File: src/rtl/ltssm_pkg.sv
// rtl/ltssm_pkg.sv - shared LTSSM substate codes, LPIF status codes and sequencer state encoding
// Purpose: single source of the substate numbering used by the sequencer and the RX/TX LTSSMs.
// Ports: none (package).
package ltssm_pkg;

  // Substate codes in LTSSM order; PARK is the "no request" code shown between requests.
  localparam logic [3:0] detectQuiet          = 4'd0;
  localparam logic [3:0] detectActive         = 4'd1;
  localparam logic [3:0] pollingActive        = 4'd2;
  localparam logic [3:0] pollingConfiguration = 4'd3;
  localparam logic [3:0] configLinkwidthStart = 4'd4;
  localparam logic [3:0] configLinkwidthAccept= 4'd5;
  localparam logic [3:0] configLanenumWait    = 4'd6;
  localparam logic [3:0] configLanenumAccept  = 4'd7;
  localparam logic [3:0] configComplete       = 4'd8;
  localparam logic [3:0] configIdle           = 4'd9;
  localparam logic [3:0] L0                   = 4'd10;
  localparam logic [3:0] PARK                 = 4'hF;

  // LPIF link status codes.
  localparam logic [3:0] lpifReset     = 4'h0;
  localparam logic [3:0] lpifActive    = 4'h1;
  localparam logic [3:0] lpifLinkError = 4'hA;
  localparam logic [3:0] lpifRetrain   = 4'hB;

  // Sequencer states. HOLD_ERR is only reachable with LTSSM_FAIL_LIMIT_EN.
  typedef enum logic [1:0] {
    PARK_S   = 2'd0,
    RUN_S    = 2'd1,
    HOLD_ERR = 2'd2
  } seqState_t;

endpackage

File: src/rtl/ltssm_finish_collect.sv
// rtl/ltssm_finish_collect.sv - sticky RX/TX finish collector with exitTo agreement check
// Purpose: remembers the first finish/exitTo of each side until cleared and judges the pair.
// Ports:
//   clk, reset            clock, asynchronous active-low reset
//   clear                 drop and forget finishes (held while the sequencer is not running)
//   rxFinish, rxExitTo    RX handshake
//   txFinish, txExitTo    TX handshake
//   cur                   substate currently requested
//   bothDone              both sides have finished (including finishes arriving this cycle)
//   agree                 both captured exitTo values are equal
//   nextOk                RX exitTo is the successor of cur and cur is below L0
module ltssm_finish_collect
  import ltssm_pkg::*;
(
  input  logic       clk,
  input  logic       reset,
  input  logic       clear,
  input  logic       rxFinish,
  input  logic [3:0] rxExitTo,
  input  logic       txFinish,
  input  logic [3:0] txExitTo,
  input  logic [3:0] cur,
  output logic       bothDone,
  output logic       agree,
  output logic       nextOk
);

  logic       rxDone, txDone;
  logic [3:0] rxExitQ, txExitQ;
  logic       rxSeen, txSeen;
  logic [3:0] rxExit, txExit;

  // First finish per side wins; later pulses are ignored until clear.
  always_ff @(posedge clk or negedge reset) begin
    if (!reset) begin
      rxDone  <= 1'b0;
      txDone  <= 1'b0;
      rxExitQ <= detectQuiet;
      txExitQ <= detectQuiet;
    end else if (clear) begin
      rxDone <= 1'b0;
      txDone <= 1'b0;
    end else begin
      if (rxFinish && !rxDone) begin
        rxDone  <= 1'b1;
        rxExitQ <= rxExitTo;
      end
      if (txFinish && !txDone) begin
        txDone  <= 1'b1;
        txExitQ <= txExitTo;
      end
    end
  end

  // Merge this cycle's pulse so the decision lands on the edge sampling the later finish.
  always_comb begin
    rxSeen   = rxDone | (rxFinish & ~clear);
    txSeen   = txDone | (txFinish & ~clear);
    rxExit   = rxDone ? rxExitQ : rxExitTo;
    txExit   = txDone ? txExitQ : txExitTo;
    bothDone = rxSeen & txSeen;
    agree    = (rxExit == txExit);
    nextOk   = (cur < L0) && (rxExit == cur + 4'd1);
  end

endmodule

File: src/rtl/ltssm_sequencer.sv
// rtl/ltssm_sequencer.sv - top-level LTSSM sequencer driving the shared substate to RX/TX LTSSMs
// Purpose: steps the link through substates when RX and TX agree, parks between requests,
//   falls back to detectQuiet on failure or retrain, latches lane count, reports LPIF status.
// Optional feature macro: LTSSM_FAIL_LIMIT_EN (consecutive-failure limit and HOLD_ERR state).
// Ports:
//   clk, reset                 clock, asynchronous active-low reset
//   rxFinish, rxExitTo         RX LTSSM handshake
//   txFinish, txExitTo         TX LTSSM handshake
//   detectedLanesIn            lane count from receiver detect
//   forceDetect                level retrain request
//   substate                   requested substate (PARK between requests)
//   numberOfDetectedLanes      latched, saturated lane count
//   linkUp                     high while substate is L0
//   lpifStatus                 LPIF state code
module ltssm_sequencer
  import ltssm_pkg::*;
#(
  parameter int MAXLANES = 16
`ifdef LTSSM_FAIL_LIMIT_EN
  , parameter int MAX_FAILS = 4
`endif
) (
  input  logic       clk,
  input  logic       reset,
  input  logic       rxFinish,
  input  logic [3:0] rxExitTo,
  input  logic       txFinish,
  input  logic [3:0] txExitTo,
  input  logic [4:0] detectedLanesIn,
  input  logic       forceDetect,
  output logic [3:0] substate,
  output logic [4:0] numberOfDetectedLanes,
  output logic       linkUp,
  output logic [3:0] lpifStatus
);

  seqState_t  state, stateNext;
  logic [3:0] target, targetNext;
  logic       retrain, retrainNext;
  logic [4:0] lanesNext, lanesSat;
  logic [3:0] substateNext, lpifNext;
  logic       linkUpNext;
  logic       bothDone, agree, nextOk;
`ifdef LTSSM_FAIL_LIMIT_EN
  logic [2:0] failCnt, failNext;
`endif

  ltssm_finish_collect uCollect (
    .clk      (clk),
    .reset    (reset),
    .clear    (state != RUN_S),
    .rxFinish (rxFinish),
    .rxExitTo (rxExitTo),
    .txFinish (txFinish),
    .txExitTo (txExitTo),
    .cur      (target),
    .bothDone (bothDone),
    .agree    (agree),
    .nextOk   (nextOk)
  );

  assign lanesSat = (int'(detectedLanesIn) > MAXLANES) ? 5'(MAXLANES) : detectedLanesIn;

  // State and output registers. Outputs are decoded from the current state, so they
  // trail the internal state by one edge (PARK shows one cycle after the decision).
  always_ff @(posedge clk or negedge reset) begin
    if (!reset) begin
      state                 <= PARK_S;
      target                <= detectQuiet;
      retrain               <= 1'b0;
      numberOfDetectedLanes <= 5'd0;
      substate              <= PARK;
      linkUp                <= 1'b0;
      lpifStatus            <= lpifReset;
`ifdef LTSSM_FAIL_LIMIT_EN
      failCnt               <= 3'd0;
`endif
    end else begin
      state                 <= stateNext;
      target                <= targetNext;
      retrain               <= retrainNext;
      numberOfDetectedLanes <= lanesNext;
      substate              <= substateNext;
      linkUp                <= linkUpNext;
      lpifStatus            <= lpifNext;
`ifdef LTSSM_FAIL_LIMIT_EN
      failCnt               <= failNext;
`endif
    end
  end

  // Next-state logic. forceDetect is checked before any decision so it wins ties.
  always_comb begin
    stateNext   = state;
    targetNext  = target;
    retrainNext = retrain;
    lanesNext   = numberOfDetectedLanes;
`ifdef LTSSM_FAIL_LIMIT_EN
    failNext    = failCnt;
`endif
    case (state)
      PARK_S: stateNext = RUN_S;
      RUN_S: begin
        if (forceDetect) begin
          stateNext  = PARK_S;
          targetNext = detectQuiet;
          if (target == L0) retrainNext = 1'b1;
        end else if (target == L0) begin
          retrainNext = 1'b0;
        end else if (bothDone) begin
          stateNext = PARK_S;
          if (agree && nextOk) begin
            targetNext = target + 4'd1;
            if (target == detectActive) lanesNext = lanesSat;
`ifdef LTSSM_FAIL_LIMIT_EN
            failNext = 3'd0;
`endif
          end else begin
            targetNext = detectQuiet;
`ifdef LTSSM_FAIL_LIMIT_EN
            failNext = (failCnt == 3'd7) ? failCnt : failCnt + 3'd1;
            if (int'(failNext) >= MAX_FAILS) stateNext = HOLD_ERR;
`endif
          end
        end
      end
      HOLD_ERR: begin
        if (forceDetect) begin
          stateNext  = PARK_S;
          targetNext = detectQuiet;
`ifdef LTSSM_FAIL_LIMIT_EN
          failNext   = 3'd0;
`endif
        end
      end
      default: stateNext = PARK_S;
    endcase
  end

  // Output decode.
  always_comb begin
    substateNext = (state == RUN_S) ? target : PARK;
    linkUpNext   = (state == RUN_S) && (target == L0);
    if (state == HOLD_ERR)  lpifNext = lpifLinkError;
    else if (linkUpNext)    lpifNext = lpifActive;
    else if (retrain)       lpifNext = lpifRetrain;
    else                    lpifNext = lpifReset;
  end

endmodule

File: config.mk
export PLATFORM = asap7
export DESIGN_NAME = ltssm_sequencer
export DESIGN_NICKNAME = d
export VERILOG_FILES = /design/src/rtl/ltssm_pkg.sv /design/src/rtl/ltssm_finish_collect.sv /design/src/rtl/ltssm_sequencer.sv
export SDC_FILE = /design/constraint.sdc
export NUM_CORES = 1
export LEC_CHECK = 0
export BUFFER_PORTS_ARGS = -buffer_cell BUFx2_ASAP7_75t_R
export CAP_MARGIN = 20
export CORE_MARGIN = 1.2
export CORE_UTILIZATION = 40
export CORNER = TC
export DETAILED_ROUTE_END_ITERATION = 12
export SLEW_MARGIN = 30
export SYNTH_ARGS = -nofsm -noshare
export SYNTH_HDL_FRONTEND = slang
export SYNTH_SLANG_ARGS = --single-unit
export TNS_END_PERCENT = 100
File: constraint.sdc
# times in ps, capacitances in fF
create_clock -name clk -period 360 [get_ports clk]
set_clock_uncertainty 15 [all_clocks]
set_input_delay 54 -clock clk [delete_from_list [all_inputs] [get_ports clk]]
set_output_delay 54 -clock clk [all_outputs]
set_load 0.5 [all_outputs]
File: asap7_excerpts/config.mk
# From asap7/config.mk (excerpt)
# The design's config.mk overrides what is set with ?=.
export DONT_USE_CELLS          = *x1p*_ASAP7* *xp*_ASAP7*
export DONT_USE_CELLS          += SDF* ICG*
export MIN_ROUTING_LAYER       ?= M2
export MIN_CLK_ROUTING_LAYER   ?= M4
export MAX_ROUTING_LAYER       ?= M7
File: asap7_excerpts/tech.lef
# From asap7/lef/asap7_tech_1x_201209.lef (excerpt)
LAYER M1
  TYPE ROUTING ;
  DIRECTION VERTICAL ;
  PITCH 0.036 ;
  WIDTH 0.018 ;
END M1
LAYER M2
  TYPE ROUTING ;
  DIRECTION HORIZONTAL ;
  WIDTH 0.018 ;
  PITCH 0.045 0.036 ;
END M2
LAYER M3
  TYPE ROUTING ;
  DIRECTION VERTICAL ;
  PITCH 0.036 ;
  WIDTH 0.018 ;
END M3
LAYER M4
  TYPE ROUTING ;
  DIRECTION HORIZONTAL ;
  PITCH 0.048 ;
  WIDTH 0.024 ;
END M4
LAYER M5
  TYPE ROUTING ;
  DIRECTION VERTICAL ;
  PITCH 0.048 ;
  WIDTH 0.024 ;
END M5
LAYER M6
  TYPE ROUTING ;
  DIRECTION HORIZONTAL ;
  PITCH 0.064 ;
  WIDTH 0.032 ;
END M6
LAYER M7
  TYPE ROUTING ;
  DIRECTION VERTICAL ;
  PITCH 0.064 ;
  WIDTH 0.032 ;
  TYPE ROUTING ;
  DIRECTION VERTICAL ;
END M7
# From asap7/lef/asap7sc7p5t_28_R_1x_220121a.lef (excerpt)
SITE asap7sc7p5t
  CLASS CORE ;
  SIZE 0.054 BY 0.270 ;
END asap7sc7p5t
File: asap7_excerpts/setRC.tcl
# From asap7/setRC.tcl (excerpt)
# Resistance in kohm and capacitance in fF, per um of wire. Final timing uses extracted values instead.
set_layer_rc -layer M2 -resistance 4.62311E-02 -capacitance 1.84542E-01
set_layer_rc -layer M3 -resistance 3.63251E-02 -capacitance 1.53955E-01
set_layer_rc -layer M4 -resistance 2.03083E-02 -capacitance 1.89434E-01
set_layer_rc -layer M5 -resistance 1.93005E-02 -capacitance 1.71593E-01
set_layer_rc -layer M6 -resistance 1.18619E-02 -capacitance 1.76146E-01
set_layer_rc -layer M7 -resistance 1.25311E-02 -capacitance 1.47030E-01
set_wire_rc -signal -resistance 3.23151E-02 -capacitance 1.73323E-01
set_wire_rc -clock -resistance 5.13971E-02 -capacitance 1.44549E-01
File: asap7_excerpts/cells.lib
/* Excerpt of the cell library that the flow read, with its values unchanged. It holds, for a
   selection of cell families, the type with the most total area after synthesis (run 1). It also
   covers part of the worst setup path after layout (run 1). Delay tables are given for some arcs of
   that path, cut to the rows and columns near its slews and loads. Where several tables fit an
   arc's edges, the slowest sets its delay; tables that set no delay on this path are left out. The
   other tables are samples, cut to their first index points. Units and nominal conditions, the same
   in each file, are given once. Everything else is left out. */
/* asap7/lib/NLDM/asap7sc7p5t_AO_RVT_TT_nldm_211120.lib.gz */
library (asap7sc7p5t_AO_RVT_TT_nldm_211120) {
  delay_model : table_lookup;
  capacitive_load_unit (1,ff);
  leakage_power_unit : "1pW";
  time_unit : "1ps";
  voltage_unit : "1V";
  input_threshold_pct_fall : 50;
  input_threshold_pct_rise : 50;
  nom_temperature : 25;
  nom_voltage : 0.7;
  output_threshold_pct_fall : 50;
  output_threshold_pct_rise : 50;
  slew_lower_threshold_pct_fall : 10;
  slew_lower_threshold_pct_rise : 10;
  slew_upper_threshold_pct_fall : 90;
  slew_upper_threshold_pct_rise : 90;
  operating_conditions (PVT_0P7V_25C) {
    process : 1;
    temperature : 25;
    voltage : 0.7;
  }
  lu_table_template (delay_template_7x7_x1) {
    variable_1 : input_net_transition;
    variable_2 : total_output_net_capacitance;
  }
  cell (AO21x1_ASAP7_75t_R) {
    area : 0.08748;
    leakage_power () {
      value : 121.333;
    }
    pin (Y) {
      direction : output;
      function : "(A1 * A2) + (B)";
    }
    pin (A1) {
      direction : input;
      capacitance : 0.556025;
    }
    pin (A2) {
      direction : input;
      capacitance : 0.57002;
    }
    pin (B) {
      direction : input;
      capacitance : 0.570737;
    }
  }
  cell (AO21x2_ASAP7_75t_R) {
    area : 0.10206;
    pin (Y) {
      direction : output;
      function : "(A1 * A2) + (B)";
      timing () {
        related_pin : "A1";
        timing_sense : positive_unate;
        timing_type : combinational;
        cell_fall (delay_template_7x7_x1) {
          index_1 ("40, 80");
          index_2 ("1.44, 2.88, 5.76");
          values ( \
            "35.1656, 38.66, 44.4161", \
            "44.5791, 48.2551, 54.2084" \
          );
        }
      }
    }
    pin (A1) {
      direction : input;
      capacitance : 0.556339;
    }
    pin (A2) {
      direction : input;
      capacitance : 0.5718;
    }
    pin (B) {
      direction : input;
      capacitance : 0.572446;
    }
  }
  cell (AO33x2_ASAP7_75t_R) {
    area : 0.1458;
    pin (Y) {
      direction : output;
      function : "(A1 * A2 * A3) + (B1 * B2 * B3)";
      timing () {
        related_pin : "B1";
        timing_sense : positive_unate;
        timing_type : combinational;
        when : "(A1 * A2 * !A3 * B2 * B3)";
        cell_fall (delay_template_7x7_x1) {
          index_1 ("10, 20, 40");
          index_2 ("1.44, 2.88");
          values ( \
            "39.2148, 43.3715", \
            "42.0579, 46.2213", \
            "48.757, 53.0119" \
          );
        }
      }
    }
    pin (A1) {
      direction : input;
      capacitance : 0.492687;
    }
    pin (A2) {
      direction : input;
      capacitance : 0.428966;
    }
    pin (A3) {
      direction : input;
      capacitance : 0.462165;
    }
    pin (B1) {
      direction : input;
      capacitance : 0.525446;
    }
    pin (B2) {
      direction : input;
      capacitance : 0.467888;
    }
    pin (B3) {
      direction : input;
      capacitance : 0.489034;
    }
  }
}
/* asap7/lib/NLDM/asap7sc7p5t_INVBUF_RVT_TT_nldm_220122.lib.gz */
library (asap7sc7p5t_INVBUF_RVT_TT_nldm_211120) {
  cell (INVx1_ASAP7_75t_R) {
    area : 0.04374;
    leakage_power () {
      value : 51.1588;
    }
    pin (Y) {
      direction : output;
      function : "!A";
    }
    pin (A) {
      direction : input;
      capacitance : 0.619928;
    }
  }
}
/* asap7/lib/NLDM/asap7sc7p5t_SEQ_RVT_TT_nldm_220123.lib */
library (asap7sc7p5t_SEQ_RVT_TT_nldm_220123) {
  lu_table_template (delay_template_7x7) {
    variable_1 : input_net_transition;
    variable_2 : total_output_net_capacitance;
  }
  power_lut_template (passive_power_template_7x1) {
    variable_1 : input_transition_time;
  }
  cell (DFFASRHQNx1_ASAP7_75t_R) {
    area : 0.37908;
    leakage_power () {
      value : 288.555;
    }
    pin (QN) {
      direction : output;
      function : "IQN";
      timing () {
        related_pin : "CLK";
        timing_sense : non_unate;
        timing_type : rising_edge;
        cell_rise (delay_template_7x7) {
          index_1 ("20, 40, 80");
          index_2 ("5.76, 11.52, 23.04");
          values ( \
            "84.197, 108.496, 154.343", \
            "89.7751, 114.05, 160.054", \
            "97.6775, 121.97, 167.944" \
          );
        }
      }
    }
    pin (CLK) {
      direction : input;
      capacitance : 0.462899;
      internal_power () {
        when : "(!D * !RESETN * !SETN * !QN)";
        rise_power (passive_power_template_7x1) {
          index_1 ("5, 10");
          values ( \
            "0.267014, 0.264108" \
          );
        }
      }
    }
    pin (D) {
      direction : input;
      capacitance : 0.561679;
    }
    pin (RESETN) {
      direction : input;
      capacitance : 0.73979;
    }
    pin (SETN) {
      direction : input;
      capacitance : 1.07945;
    }
    ff (IQN,IQNN) {
      clear : "!SETN";
      clocked_on : "CLK";
      next_state : "!D";
      preset : "!RESETN";
    }
  }
}
/* asap7/lib/NLDM/asap7sc7p5t_SIMPLE_RVT_TT_nldm_211120.lib.gz */
library (asap7sc7p5t_SIMPLE_RVT_TT_nldm_211120) {
  lu_table_template (delay_template_7x7_x1) {
    variable_1 : input_net_transition;
    variable_2 : total_output_net_capacitance;
  }
  power_lut_template (power_template_7x7_x1) {
    variable_1 : input_transition_time;
    variable_2 : total_output_net_capacitance;
  }
  cell (NAND2x1_ASAP7_75t_R) {
    area : 0.08748;
    leakage_power () {
      value : 91.2355;
    }
    pin (Y) {
      direction : output;
      function : "(!A) + (!B)";
    }
    pin (A) {
      direction : input;
      capacitance : 0.990183;
    }
    pin (B) {
      direction : input;
      capacitance : 0.990331;
    }
  }
  cell (NAND3x1_ASAP7_75t_R) {
    area : 0.16038;
    pin (Y) {
      direction : output;
      function : "(!A) + (!B) + (!C)";
      timing () {
        related_pin : "B";
        timing_sense : negative_unate;
        timing_type : combinational;
        cell_rise (delay_template_7x7_x1) {
          index_1 ("5, 10, 20");
          index_2 ("5.76, 11.52");
          values ( \
            "32.6901, 55.561", \
            "34.4441, 57.318", \
            "37.9972, 61.0096" \
          );
        }
      }
    }
    pin (A) {
      direction : input;
      capacitance : 1.29358;
    }
    pin (B) {
      direction : input;
      capacitance : 1.26033;
    }
    pin (C) {
      direction : input;
      capacitance : 1.208;
    }
  }
  cell (NOR2x1_ASAP7_75t_R) {
    area : 0.08748;
    leakage_power () {
      value : 82.0628;
    }
    pin (Y) {
      direction : output;
      function : "(!A * !B)";
      timing () {
        related_pin : "A";
        timing_sense : negative_unate;
        timing_type : combinational;
        cell_fall (delay_template_7x7_x1) {
          index_1 ("40, 80, 160, 320");
          index_2 ("2.88, 5.76");
          values ( \
            "28.065, 37.7846", \
            "37.7984, 50.833", \
            "51.2644, 69.1063", \
            "69.6452, 93.8672" \
          );
        }
      }
      internal_power () {
        related_pin : "B";
        rise_power (power_template_7x7_x1) {
          index_1 ("5, 10, 20");
          index_2 ("0.72, 1.44");
          values ( \
            "0.228081, 0.232551", \
            "0.22085, 0.227728", \
            "0.215885, 0.21955" \
          );
        }
      }
    }
    pin (A) {
      direction : input;
      capacitance : 1.00136;
    }
    pin (B) {
      direction : input;
      capacitance : 1.01718;
    }
  }
  cell (OR3x1_ASAP7_75t_R) {
    area : 0.08748;
    pin (Y) {
      direction : output;
      function : "(A) + (B) + (C)";
      timing () {
        related_pin : "B";
        timing_sense : positive_unate;
        timing_type : combinational;
        cell_rise (delay_template_7x7_x1) {
          index_1 ("20, 40, 80");
          index_2 ("2.88, 5.76");
          values ( \
            "27.5411, 39.0138", \
            "31.7771, 43.2836", \
            "37.3344, 48.8049" \
          );
        }
      }
    }
    pin (A) {
      direction : input;
      capacitance : 0.591509;
    }
    pin (B) {
      direction : input;
      capacitance : 0.553062;
    }
    pin (C) {
      direction : input;
      capacitance : 0.553348;
    }
  }
}
Use of the excerpt's cells after synthesis (run 1)
{"cell": "DFFASRHQNx1", "count": 28, "total_area_um2": 10.614}
{"cell": "NOR2x1", "count": 16, "total_area_um2": 1.400}
{"cell": "AO21x1", "count": 14, "total_area_um2": 1.225}
{"cell": "NAND2x1", "count": 13, "total_area_um2": 1.137}
{"cell": "INVx1", "count": 22, "total_area_um2": 0.962}
{"cell": "AO21x2", "count": 5, "total_area_um2": 0.510}
{"cell": "OR3x1", "count": 5, "total_area_um2": 0.437}
{"cell": "NAND3x1", "count": 2, "total_area_um2": 0.321}
{"cell": "AO33x2", "count": 1, "total_area_um2": 0.146}
{"cell": "other types (22)", "count": 58, "total_area_um2": 6.124}
{"cell": "all cells", "count": 164, "total_area_um2": 22.876}

Slew, load and delay along the final worst setup path (run 1)
Loads are pin plus wire capacitance. Wire resistance can move a delay away from a plain table lookup.
{"block": "layout_launch", "path_type": "reg2reg", "launch_clk_at_ps": 52.3}
{"cell": "DFFASRHQNx1", "arc": "CLK->QN", "edges": "rise->rise", "input_wire_delay_ps": 0.0, "input_slew_ps": 49.1, "fanout": 8, "load_fF": 6.73, "arc_delay_ps": 95.4}
{"cell": "OR3x1", "arc": "B->Y", "edges": "rise->rise", "input_wire_delay_ps": 0.7, "input_slew_ps": 73.4, "fanout": 5, "load_fF": 4.00, "arc_delay_ps": 40.7}
{"cell": "AOI221x1", "arc": "B1->Y", "edges": "rise->fall", "input_wire_delay_ps": 0.6, "input_slew_ps": 40.2, "fanout": 1, "load_fF": 0.69, "arc_delay_ps": 22.8}
{"cell": "AO33x2", "arc": "B1->Y", "edges": "fall->fall", "input_wire_delay_ps": 0.1, "input_slew_ps": 39.4, "fanout": 1, "load_fF": 1.32, "arc_delay_ps": 48.2}
{"cell": "NAND3x1", "arc": "B->Y", "edges": "fall->rise", "input_wire_delay_ps": 0.1, "input_slew_ps": 14.9, "fanout": 11, "load_fF": 7.68, "arc_delay_ps": 43.3}
{"cell": "NOR2x1", "arc": "A->Y", "edges": "rise->fall", "input_wire_delay_ps": 1.3, "input_slew_ps": 81.8, "fanout": 5, "load_fF": 3.30, "arc_delay_ps": 39.9}
{"cell": "AO21x2", "arc": "A1->Y", "edges": "fall->fall", "input_wire_delay_ps": 0.3, "input_slew_ps": 43.3, "fanout": 1, "load_fF": 0.67, "arc_delay_ps": 34.1}
{"block": "layout_capture", "arrival_ps": 379.7, "required_time_ps": 394.9, "path_slack_ps": 15.2}

==> metrics list, run 1 <==
* Result of the run: finished, final reports clean
* Count of cells along the worst register-to-register path: 6
* Cell taking the most area after synthesis: DFFASRHQNx1_ASAP7_75t_R
- For flop-to-flop paths, the worst setup slack is 15 ps.
- Counting every sink on the clock net gives 28.
- The number of different library cells used by synthesis comes to 31.
- # H-tree levels: 1
- The die covers 99.2 sq um.
* Post-detailed-route wirelength per cell: 1.39 microns
* Start point of the critical path: target[2]$_DFFE_PN0P_
- STA classifies the critical path endpoint as a register.
* Class of the most critical setup path: register to register
- Summing all multi-input logic gate instances after layout gives 10.1 sq um.
- In the final layout, the share of cells above drive strength 1 is 0.347.
* Power after layout: 0.334 mW
* Final critical-path share of the clock period: 0.958
- Summing over every cut layer, the via total after detailed routing is 1549.
- STA classifies the critical path startpoint as a register.
* Antenna Violating Nets Remaining: 0
- Leading cell type by number of instances after synthesis: DFFASRHQNx1_ASAP7_75t_R
- The synthesized netlist occupies a cell area of 22.9 sq um.
- Cell types occupying the most area after synthesis: DFFASRHQNx1_ASAP7_75t_R 46%, NOR2x1_ASAP7_75t_R 6.1%, AO21x1_ASAP7_75t_R 5.4%
- Setup repair after global routing left no endpoint under its margin.
* Total wire length: 389 microns
- Post-synthesis async set-or-reset flop share: 1.00
- For this run, the number of Yosys warnings is 1.
- For this run, global-route usage on M2 was measured as 0.102.
* Critical path fanouts, max: 11
- Pin placement for this block handled 32 I/O pins.
- For the pin with the worst max-slew slack, the measured transition is 135 ps.
- VDD sags by at most 2800 uV.
- Diodes inserted: 0
* Wire length of the first global-routing pass: 661 microns
- Setup total negative slack on the finished layout was measured at 0 ps.
- Setup-failing EPs final: 0
- Area share of the leading cell type in the synthesized netlist: 0.464
- The final-report max-slew violation count was 0.
* Input/output buffers: 30
* Synth top cells by count: 28 x DFFASRHQNx1_ASAP7_75t_R, 22 x INVx1_ASAP7_75t_R, 16 x NOR2x1_ASAP7_75t_R
- Floorplan Core Area: 54.7 sq um
- Instance count of the mapped netlist: 164
* Buffers from clock root to sink, at most: 2
* Root buffer cell: BUFx2_ASAP7_75t_R
* M3 layer usage reported by global route: 0.107
- In this run the worst setup path terminates at numberOfDetectedLanes[1]$_DFFE_PN0P_.
- In this run the core area contains 27 standard-cell rows.
- Die Width: 9.96 microns
- Derived from the worst setup path, the maximum achievable clock frequency is 2900 MHz.
- Max-cap violation count: 0
- CTS Hold Bufs: 7
- Placement Setup Slack: 23.1 ps
* DRC: 0
- Data on the critical path is required at its endpoint by 395 ps.
* Synth-to-layout area growth: 22.1%
- Clock latency on the worst-skew pair: 53 ps
- Register cell area after layout: 10.6 sq um
- Entering global routing, the biggest net connects 29 pins.
- For this design the static power due to leakage is 18.2 nW.
* Height of the die: 9.96 microns
- STA puts the critical path data arrival time at 380 ps.
- Part of the Yosys area used for sequential elements: 0.464
- In the global route stage, overall resource usage came out at 0.0510.
- The routed design could run at a clock period as short as 345 ps.
- Layout Nets: 244
- Detailed placer's ending HPWL: 319 microns
- In the synthesized netlist the dominant register cell turns out to be DFFASRHQNx1_ASAP7_75t_R.
- Slew HR: 0.578
- TritonCTS built the clock tree.
* Number of fill cells in the layout: 298
- Routability-driven placement finished with a final weighted congestion of 0.499.
* Number of global-route vias before repair: 1546
- CTS Buf Count: 3
* Detailed-route vias per instance: 5.55
* Kind of path behind the tightest hold check: primary input to register
- First-pass iteration count of the detailed router: 2
- Remaining global-route overflow: 0
- A synthesized cell averages 0.139 sq um.
- Busiest layer in global routing: M3
- For this configuration, the core starts out at a cell density of 0.418.
- In this run the power density over the cells is 11900 nW/um^2.
- The count of endpoints failing hold in the final timing report was 0.
- Worst reg2reg endpoint: numberOfDetectedLanes[1]$_DFFE_PN0P_
- Synthesis-stage register bit count: 28
- The detailed router finished its first iteration with 7 violations.
- The number of gates resized after CTS was 0.
- Beginning of the worst register-to-register path: target[2]$_DFFE_PN0P_
* Routing usage on M4: 0.0172
- Min-Delay Startpoint: txExitTo[3]
- After layout, the worst setup slack is 15.2 ps.
* Number of setup buffers added after CTS: 0
- Register clock-pin slew on the reported worst setup and hold paths: 49 ps
[layer usage]
layer / part of all wire / routed length, microns
M5: 0.051 / 20
M3: 0.51 / 198
M7: 0 / 0
M4: 0.075 / 29
M2: 0.36 / 140
M6: 0 / 0
[area by class of cell]
cell class / count / share of cell area
multi-input cells: 100 / 0.362
flip-flops and latches: 28 / 0.380
tie cells: 29 / 0.0454
clock inverters: 1 / 0.00261
inverters: 23 / 0.0366
well taps: 54 / 0.0564
clock buffers: 3 / 0.00783
repair buffers: 41 / 0.109
[report_power, final]
group          internal [mW]  switching, mW
sequential             0.121         0.0306
clock                0.00991         0.0273
combinational         0.0737         0.0707
total                  0.205          0.129
[logic make-up after synthesis]
family,Yosys count,share of synthesized area
xor gates and xnor gates,2,0.0140
DFF,28,0.464
and+or+nand+nor,58,0.233
buffers and inverters,34,0.0899
other,2,0.00382
AOI/OAI and AO/OA,40,0.195
[state kept, by name, indices dropped and copies added (netlist names)]
| signal | flops |
|---|---|
| state | 1 |
| substate | 4 |
| retrain | 1 |
| uCollect.txExitQ | 4 |
| target | 4 |
| uCollect.rxDone | 1 |
| linkUp | 1 |
| uCollect.rxExitQ | 4 |
| numberOfDetectedLanes | 5 |
| uCollect.txDone | 1 |
| lpifStatus | 2 |
[per-stage QoR]
step / cell area, sq um / instances / util / hold slack [ps]
6_report: 27.9 / 279 / 0.510 / 1.83
5_1_grt: 27.9 / 279 / 0.510 / 0.220
4_1_cts: 27.8 / 278 / 0.509 / 0.381
3_5_place_dp: 27.0 / 267 / 0.494 / 46.1
3_3_place_gp: 27.0 / 267 / 0.494 / 44.2
2_1_floorplan: 24.1 / 191 / - / 12.3
[layout by cell type (no fill, tap or decap)]
cell | synthesis | final
BUFx2_ASAP7_75t_R | 5 | 41
DFFASRHQNx1_ASAP7_75t_R | 28 | 28
TIEHIx1_ASAP7_75t_R | 1 | 28
INVx1_ASAP7_75t_R | 22 | 22
NOR2x1_ASAP7_75t_R | 16 | 16
AO21x1_ASAP7_75t_R | 14 | 14
NAND2x1_ASAP7_75t_R | 13 | 13
OA21x2_ASAP7_75t_R | 9 | 9
OR2x2_ASAP7_75t_R | 8 | 8
AND2x2_ASAP7_75t_R | 6 | 6
OR3x1_ASAP7_75t_R | 5 | 5
AO21x2_ASAP7_75t_R | 5 | 5
AND3x1_ASAP7_75t_R | 3 | 3
AOI21x1_ASAP7_75t_R | 3 | 3
AND5x1_ASAP7_75t_R | 3 | 3
AOI221x1_ASAP7_75t_R | 3 | 3
BUFx3_ASAP7_75t_R | 3 | 3
OAI21x1_ASAP7_75t_R | 2 | 2
NAND3x1_ASAP7_75t_R | 2 | 2
INVx2_ASAP7_75t_R | 1 | 1
OR4x1_ASAP7_75t_R | 1 | 1
XNOR2x2_ASAP7_75t_R | 1 | 1
OA22x2_ASAP7_75t_R | 1 | 1
AOI22x1_ASAP7_75t_R | 1 | 1
AO33x2_ASAP7_75t_R | 1 | 1
XOR2x2_ASAP7_75t_R | 1 | 1
AOI211x1_ASAP7_75t_R | 1 | 1
AND4x1_ASAP7_75t_R | 1 | 1
TIELOx1_ASAP7_75t_R | 1 | 1
INVx3_ASAP7_75t_R | 0 | 1
[worst max-delay path, stage by stage (launching register included)]
cell and delay (ps):
DFFASRHQNx1_ASAP7_75t_R 95, OR3x1_ASAP7_75t_R 41, AOI221x1_ASAP7_75t_R 23, AO33x2_ASAP7_75t_R 48
NAND3x1_ASAP7_75t_R 43, NOR2x1_ASAP7_75t_R 40, AO21x2_ASAP7_75t_R 34
[worst min path at each step]
stage          slack, ps  cells past startpoint                              end
2_1_floorplan         12                      0            substate[0]$_DFF_PN1_
3_3_place_gp          44                      1          lpifStatus[0]$_DFF_PN0_
3_5_place_dp          46                      1          lpifStatus[0]$_DFF_PN0_
4_1_cts              0.4                      2  uCollect.txExitQ[3]$_DFFE_PN0P_
5_1_grt              0.2                      2  uCollect.txExitQ[3]$_DFFE_PN0P_
6_report               2                      2  uCollect.txExitQ[3]$_DFFE_PN0P_
Note: power is estimated with default switching activity, not from simulation.
==> run 2: changes to the inputs <==
--- a/config.mk
+++ b/config.mk
@@ -5,12 +5,15 @@
 export SDC_FILE = /design/constraint.sdc
 export NUM_CORES = 1
 export LEC_CHECK = 0
-export BUFFER_PORTS_ARGS = -buffer_cell BUFx2_ASAP7_75t_R
 export CAP_MARGIN = 20
+export CELL_PAD_IN_SITES_DETAIL_PLACEMENT = 1
+export CELL_PAD_IN_SITES_GLOBAL_PLACEMENT = 1
 export CORE_MARGIN = 1.2
 export CORE_UTILIZATION = 40
 export CORNER = TC
 export DETAILED_ROUTE_END_ITERATION = 12
+export DONT_BUFFER_PORTS = 1
+export PLACE_DENSITY_LB_ADDON = 0.1
 export SLEW_MARGIN = 30
 export SYNTH_ARGS = -nofsm -noshare
 export SYNTH_HDL_FRONTEND = slang
==> run 2 against run 1 <==
  * Clock power grew 3%
  * Non-clock buffer count shrank 7
  * Register-to-register slack gained 5 ps
  * Sequential share of layout area grew 0.56 points
  * Power grew 2.6%
==> metrics list, run 2 (synthesized netlist as in run 1, its figures left out) <==
- Result of the run: finished, final reports clean (unchanged)
* Number of flip-flops in the largest register: 5 (unchanged)
- Antenna Violating Nets Remaining: 0 (unchanged)
- Crit path max-delay cell type: DFFASRHQNx1_ASAP7_75t_R (unchanged)
* Post-route cell area: 27.5 sq um (was 27.9 sq um)
* Proportion of layout cells with a drive suffix above 1: 0.326 (was 0.347)
* Max-cap violation count: 0 (unchanged)
* Wire length of the first global-routing pass: 710 microns (was 661 microns)
- The part of the cycle the worst path needs was 0.944 (was 0.958).
* Hold depth: 2 (unchanged)
- The detail-routed net length per standard cell came to 1.55 microns (was 1.39 microns).
- The total number of vias came to 1518 (was 1549).
* Total wire length: 421 microns (was 389 microns)
* Largest net degree at the start of global routing: 29 (unchanged)
* Starting DRT DRC Count: 13 (was 7)
- The largest register by flop count is numberOfDetectedLanes (unchanged).
- Sw power: 0.131 mW (was 0.129 mW)
- Number of gates resized after cts: 0 (unchanged)
- The path class of the lowest-slack min-delay path is primary input to register (unchanged).
* Layout Nets: 237 (was 244)
* Unrepaired setup endpoints after global routing: false (unchanged)
* Clock latency on the worst-skew pair: 54 ps (was 53 ps)
- The critical-path maximum fanout was 11 (unchanged).
- Detailed-route vias per instance: 5.58 (was 5.55)
- The delay of the slowest cell on the worst path is 103 ps (was 95 ps).
* Total negative slack: 0 ps (unchanged)
- The clock root buffer master is BUFx2_ASAP7_75t_R (unchanged).
* Detailed placer's ending HPWL: 316 microns (was 319 microns)
* Die Width: 9.96 microns (unchanged)
- The setup-violating endpoint count in the final report came to 0 (unchanged).
- Kind of start point of the critical path: register (unchanged)
* Slew HR: 0.589 (was 0.578)
* Arrival @ worst endpoint: 376 ps (was 380 ps)
* TritonCTS clock tree: done (unchanged)
- The level count of the clock H-tree was 1 (unchanged).
* First-pass iteration count of the detailed router: 2 (unchanged)
* Critical Path RT: 397 ps (was 395 ps)
- The critical setup path kind is register to register (unchanged).
- Number of global-route vias before repair: 1566 (was 1546)
* Initial core utilization: 0.418 (unchanged)
- The height of the chip is 9.96 microns (unchanged).
- Max Freq: 2940 MHz (was 2900 MHz)
* Diodes inserted: 0 (unchanged)
- Cell internal power dissipation: 0.211 mW (was 0.205 mW)
- The slack of the critical path was 20.3 ps (was 15.2 ps).
* Fin. max-slew vios: 0 (unchanged)
- Clk network pwr share: 0.112 (about the same)
- The power density over the cells is 12400 nW/um^2 (was 11900 nW/um^2).
- Commonest cells after routing, fill and taps aside: 31 x BUFx2_ASAP7_75t_R, 28 x DFFASRHQNx1_ASAP7_75t_R, 28 x TIEHIx1_ASAP7_75t_R (was 41 x BUFx2_ASAP7_75t_R, 28 x DFFASRHQNx1_ASAP7_75t_R, 28 x TIEHIx1_ASAP7_75t_R)
* Die Outline Area: 99.2 sq um (unchanged)
- The total grt overflow is 0 (unchanged).
- The slew of the pin with the lowest slew margin is 132 ps (was 135 ps).
* Minimum clock period: 340 ps (was 345 ps)
* Global-route usage over all layers: 0.0565 (was 0.0510)
- DRC: 0 (unchanged)
* Number of failing hold endpoints at the final stage: 0 (unchanged)
* Placement Setup Slack: 17.8 ps (was 23.1 ps)
- The relative contribution of combinational cells to total power came to 0.466 (was 0.433).
- Floorplan Core Area: 54.7 sq um (unchanged)
* Synth-to-layout area growth: 20.3% (was 22.1%)
* Clock sink count: 28 (unchanged)
- The leakage power total is 17.9 nW (was 18.2 nW).
- # rows: 27 (unchanged)
* CP Capture Type: register (unchanged)
- The most frequent standard cell in the layout excluding fill and tap cells was BUFx2_ASAP7_75t_R (unchanged).
- The quantity of I/O buffers inserted on ports came to 0 (was 30).
* Routed wire length on M3: 198 microns (unchanged)
- CTS Buf Count: 3 (unchanged)
- Sum of routed wire segments on M2: 157 microns (was 140 microns)
- The routed length on M4 was 34 microns (was 29 microns).
- Placed cell area: 25.0 sq um (was 27.0 sq um)
- Count of cells along the worst register-to-register path: 6 (unchanged)
- Cell-by-cell trace of the critical path: OR2x2 -> AOI22x1 -> AO33x2 -> NAND3x1 -> NOR2x1 -> AO21x2 (was OR3x1 -> AOI221x1 -> AO33x2 -> NAND3x1 -> NOR2x1 -> AO21x2)
- The clock transition at the registers of the reported paths came to 50 ps (was 49 ps).
* Gpl congestion: 0.504 (was 0.499)
- The maximum ir drop on the vdd rail is 2250 uV (was 2800 uV).
- Boundary pin count: 32 (unchanged)
- Sequential Power Share: 0.422 (was 0.456)
- Buffers from clock root to sink, at most: 2 (unchanged)
* Proportion of total power due to net switching: 0.383 (was 0.385)
[run 2: cell type report]
class,instances,area [sq um]
well taps,54,1.57
clock buffers,3,0.219
multi-input cells,100,10.1
fillers,399,27.2
flip-flops and latches,28,10.6
clock inverters,1,0.0729
tie cells,29,1.27
repair buffers,34,2.62
inverters,23,1.02
[run 2: power groups by stage]
stage | Combinational (mW) | Sequential (mW) | Clock, mW
after CTS | 0.155 | 0.147 | 0.0393
after global placement | 0.130 | 0.150 | 0
after detailed placement | 0.132 | 0.150 | 0
after floorplan | 0.134 | 0.141 | 0
final | 0.159 | 0.144 | 0.0382
after global routing | 0.170 | 0.147 | 0.0425
[run 2: what timing repair did]
| action | CTS | global route |
|---|---|---|
| hold buffers | 26 | 2 |
| endpoints found under the setup margin | 0 | 6 |
| hold endpoints to repair | 47 | 2 |
| setup buffers | 0 | 1 |
[run 2: worst paths after layout]
path / from / to / slack, ps
max: uCollect.rxDone$_DFFE_PN0P_ / numberOfDetectedLanes[3]$_DFFE_PN0P_ / 20
min: detectedLanesIn[4] / numberOfDetectedLanes[4]$_DFFE_PN0P_ / 5
max reg2reg: uCollect.rxDone$_DFFE_PN0P_ / numberOfDetectedLanes[3]$_DFFE_PN0P_ / 20
min reg2reg: target[3]$_DFFE_PN0P_ / substate[3]$_DFF_PN1_ / 39
max in group asynchronous: reset / substate[0]$_DFF_PN1_ / 250
min in group asynchronous: reset / uCollect.txExitQ[1]$_DFFE_PN0P_ / 15
[run 2: worst max-delay path, delay by kind of cell, from the launching register on]
kind               cells  cell delay [ps]
DFF                    1              103
and+or+nand+nor        3              126
AOI/OAI and AO/OA      3               90
[run 2: through the flow]
step / utilization / power, mW / instances / hold WS (ps)
final: 0.503 / 0.342 / 272 / 4.80
after global routing: 0.503 / 0.360 / 272 / 0.383
after CTS: 0.497 / 0.341 / 269 / 0.336
after detailed placement: 0.458 / 0.282 / 239 / 17.4
after global placement: 0.458 / 0.280 / 239 / 16.5
after floorplan: - / 0.275 / 191 / 12.3
[run 2: layer usage]
metal / vias to the layer above / share of wire / track usage
M2: 814 / 0.37 / 0.119
M6: 0 / 0 / 0
M1: 609 / - / -
M5: 0 / 0.074 / 0.0305
M4: 23 / 0.081 / 0.0172
M7: - / 0 / 0
M3: 72 / 0.47 / 0.110
==> run 3: changes to the inputs <==
--- a/config.mk
+++ b/config.mk
@@ -5,6 +5,8 @@
 export SDC_FILE = /design/constraint.sdc
 export NUM_CORES = 1
 export LEC_CHECK = 0
+export ABC_AREA = 1
+export BUFFER_PORTS_ARGS = -buffer_cell BUFx2_ASAP7_75t_R
 export CAP_MARGIN = 20
 export CELL_PAD_IN_SITES_DETAIL_PLACEMENT = 1
 export CELL_PAD_IN_SITES_GLOBAL_PLACEMENT = 1
@@ -12,7 +14,6 @@
 export CORE_UTILIZATION = 40
 export CORNER = TC
 export DETAILED_ROUTE_END_ITERATION = 12
-export DONT_BUFFER_PORTS = 1
 export PLACE_DENSITY_LB_ADDON = 0.1
 export SLEW_MARGIN = 30
 export SYNTH_ARGS = -nofsm -noshare
==> run 3 against run 2 <==
  * Synthesized area grew 18%
  * Non-clock buffer count increased by 12
  * Critical endpoint is now numberOfDetectedLanes[4]$_DFFE_PN0P_
  * Largest power group unchanged
  * Die area increased by 13%
==> metrics list, run 3 <==
- Gpl congestion: 0.530 (was 0.504)
* CTS Buf Count: 3 (unchanged)
* DRC: 0 (unchanged)
- The critical setup path kind was register to register (unchanged).
* Largest Register: numberOfDetectedLanes (unchanged)
- The most frequent standard cell in the layout excluding fill and tap cells was BUFx2_ASAP7_75t_R (unchanged).
* Proportion of layout cells with a drive suffix above 1: 0.309 (was 0.326)
* Starting DRT DRC Count: 37 (was 13)
* Instance count of the mapped netlist: 192 (was 164)
- First-pass iteration count of the detailed router: 2 (unchanged)
- Minimum clock period: 328 ps (was 340 ps)
- Commonest cells after routing, fill and taps aside: 43 x BUFx2_ASAP7_75t_R, 28 x DFFASRHQNx1_ASAP7_75t_R, 28 x TIEHIx1_ASAP7_75t_R (was 31 x BUFx2_ASAP7_75t_R, 28 x DFFASRHQNx1_ASAP7_75t_R, 28 x TIEHIx1_ASAP7_75t_R)
- The total grt overflow came to 0 (unchanged).
* Clock sink count: 28 (unchanged)
- The clock tree from TritonCTS was done (unchanged).
- The synthesized area divided by synthesized cell count was 0.141 sq um (was 0.139 sq um).
- Synthesis-stage register bit count: 28 (unchanged)
- The number of flip-flops in the largest register was 5 (unchanged).
- The detail-routed net length per standard cell came to 1.44 microns (was 1.55 microns).
- The quantity of I/O buffers inserted on ports is 30 (was 0).
- Max Freq: 3050 MHz (was 2940 MHz)
- Register cell area after layout: 10.6 sq um (unchanged)
* Cell types occupying the most area after synthesis: DFFASRHQNx1_ASAP7_75t_R 39%, OAI21x1_ASAP7_75t_R 9.1%, NOR2x1_ASAP7_75t_R 8.8% (was DFFASRHQNx1_ASAP7_75t_R 46%, NOR2x1_ASAP7_75t_R 6.1%, AO21x1_ASAP7_75t_R 5.4%)
- Post-synthesis async set-or-reset flop share: 1.00 (unchanged)
- Count of vias placed by the detailed router: 1688 (was 1518)
- The count of buffers added by post-CTS timing repair for setup is 0 (unchanged).
- The type of element launching the critical path is a register (unchanged).
- Result of the run: finished, final reports clean (unchanged)
- The initial core utilization came to 0.423 (was 0.418).
- The sum of negative setup slack is 0 ps (unchanged).
- Synth top cells by count: 28 x DFFASRHQNx1_ASAP7_75t_R, 27 x INVx1_ASAP7_75t_R, 27 x NOR2x1_ASAP7_75t_R (was 28 x DFFASRHQNx1_ASAP7_75t_R, 22 x INVx1_ASAP7_75t_R, 16 x NOR2x1_ASAP7_75t_R)
- Leakage component of the power: 21.4 nW (was 17.9 nW)
- The worst-case clock buffer depth is 2 (unchanged).
- The cell count after placement is 303 (was 239).
* # rows: 29 (was 27)
* Final critical-path share of the clock period: 0.911 (was 0.944)
- Critical path fanouts, max: 6 (was 11)
* CP Capture Type: register (unchanged)
- The I/O pin total came to 32 (unchanged).
- Largest net degree at the start of global routing: 29 (unchanged)
- Critical Path RT: 384 ps (was 397 ps)
* Area occupied by multi-input gates: 13.8 sq um (was 10.1 sq um)
- Dominant register cell in the synthesized netlist: DFFASRHQNx1_ASAP7_75t_R (unchanged)
- The power density over the cells came to 11800 nW/um^2 (was 12400 nW/um^2).
- Fin. max-slew vios: 0 (unchanged)
* Die Outline Area: 113 sq um (was 99.2 sq um)
- The synthesis warning total came to 1 (unchanged).
- Setup-failing EPs final: 0 (unchanged)
* Diodes inserted: 0 (unchanged)
* Final std cells w/o fill: 317 (was 272)
* Wire length of the first global-routing pass: 772 microns (was 710 microns)
- The summed instance area of the synthesized netlist is 27.0 sq um (was 22.9 sq um).
- Synth-to-layout area growth: 20.2% (was 20.3%)
- Layout Nets: 278 (was 237)
- Number of failing hold endpoints at the final stage: 0 (unchanged)
- The wire length after detailed routing is 456 microns (was 421 microns).
* Number of fill cells in the layout: 453 (was 399)
- The slew of the pin with the lowest slew margin came to 131 ps (was 132 ps).
- The total of max-cap violations is 0 (unchanged).
* Slew HR: 0.590 (was 0.589)
* Clock latency on the worst-skew pair: 54 ps (about the same)
- The maximum ir drop on the vdd rail is 2360 uV (was 2250 uV).
- Die Width: 10.6 microns (was 9.96 microns)
- Area share of the leading cell type in the synthesized netlist: 0.393 (was 0.464)
* Part of the Yosys area used for sequential elements: 0.393 (was 0.464)
- Detailed placer's ending HPWL: 376 microns (was 316 microns)
- The height of the chip was 10.6 microns (was 9.96 microns).
- The cell accounting for the most synthesized area is DFFASRHQNx1_ASAP7_75t_R (unchanged).
* Antenna Violating Nets Remaining: 0 (unchanged)
- The number of distinct library cells after synthesis came to 29 (was 31).
- The signal arrival time at the worst endpoint was 352 ps (was 376 ps).
- Floorplan Core Area: 63.8 sq um (was 54.7 sq um)
- Kind of path behind the tightest hold check: primary input to register (unchanged)
* Global-route usage over all layers: 0.0534 (was 0.0565)
- Register clock-pin slew on the reported worst setup and hold paths: 51 ps (was 50 ps)
- Unrepaired setup endpoints after global routing: false (unchanged).
- # H-tree levels: 1 (unchanged)
- The clock root buffer master is BUFx2_ASAP7_75t_R (unchanged).
- The most common cell in the netlist is DFFASRHQNx1_ASAP7_75t_R (unchanged).
- Detailed-route vias per instance: 5.32 (was 5.58)
- The via count of the first global-routing pass came to 1712 (was 1566).
run 3: kinds of logic (layout without fill, tap and decap cells):
logic type,after synthesis,count (layout),synth area share
simple gates,76,76,0.307
buf+inv,39,79,0.0924
compound gates,40,40,0.161
flops,28,28,0.393
xor+xnor,7,7,0.0427
other cells,2,29,0.00324
run 3: per-layer routing:
layer / GRT usage / vias to the layer above / wire, microns
M7: 0 / - / 0
M5: 0.0183 / 0 / 17
M2: 0.116 / 930 / 189
M3: 0.109 / 50 / 227
M1: - / 690 / -
M4: 0.0159 / 18 / 23
M6: 0 / 0 / 0
run 3: timing repair:
| item | 4_1_cts | 5_1_grt |
|---|---|---|
| gates resized for setup | 0 | 0 |
| hold endpoints to repair | 11 | 0 |
| hold buffers | 10 | 0 |
run 3: worst paths after layout:
kind	cells after the start	end	slack, ps	startpoint
setup / recovery	9	numberOfDetectedLanes[4]$_DFFE_PN0P_	32	target[0]$_DFFE_PN0P_
hold / removal	3	numberOfDetectedLanes[4]$_DFFE_PN0P_	10	detectedLanesIn[4]
setup reg to reg	9	numberOfDetectedLanes[4]$_DFFE_PN0P_	32	target[0]$_DFFE_PN0P_
hold reg to reg	1	lpifStatus[0]$_DFF_PN0_	41	retrain$_DFFE_PN0P_
max in group asynchronous	2	substate[0]$_DFF_PN1_	256	reset
min in group asynchronous	2	lpifStatus[1]$_DFF_PN0_	13	reset
run 3: stage by stage:
step / area [sq um] / power, mW / utilization / setup slack, ps / hold slack [ps]
2_1_floorplan: 28.2 / 0.324 / - / 74.0 / 12.3
3_3_place_gp: 31.4 / 0.344 / 0.492 / 37.7 / 42.7
3_5_place_dp: 31.4 / 0.346 / 0.492 / 35.6 / 44.2
4_1_cts: 32.4 / 0.385 / 0.508 / 30.4 / 9.05
5_1_grt: 32.4 / 0.400 / 0.508 / 19.5 / 8.03
6_report: 32.4 / 0.381 / 0.508 / 31.9 / 10.3
run 3: critical path, stage by stage, from the launching register on:
cell	delay [ps]
DFFASRHQNx1_ASAP7_75t_R	107
NOR2x2_ASAP7_75t_R	29
NAND2x2_ASAP7_75t_R	19
XOR2x1_ASAP7_75t_R	30
NOR2x1_ASAP7_75t_R	21
NOR2x1_ASAP7_75t_R	20
NOR2x2_ASAP7_75t_R	14
NAND2x2_ASAP7_75t_R	22
OAI21x1_ASAP7_75t_R	17
NAND2x2_ASAP7_75t_R	14
run 3: report_power, final:
group | leakage [nW] | internal [mW] | switching (mW)
logic | 16.7 | 0.0874 | 0.119
clock network | 0.281 | 0.00996 | 0.0295
registers | 4.41 | 0.108 | 0.0275
total | 21.4 | 0.205 | 0.176
run 3: cell type report:
type | instances | area share
Clock buffer | 3 | 0.00674
Tie cell | 29 | 0.0391
Inverter | 29 | 0.0413
Clock inverter | 1 | 0.00225
Sequential cell | 28 | 0.327
Timing Repair Buffer | 46 | 0.106
Multi-Input combinational cell | 123 | 0.425
Tap cell | 58 | 0.0521
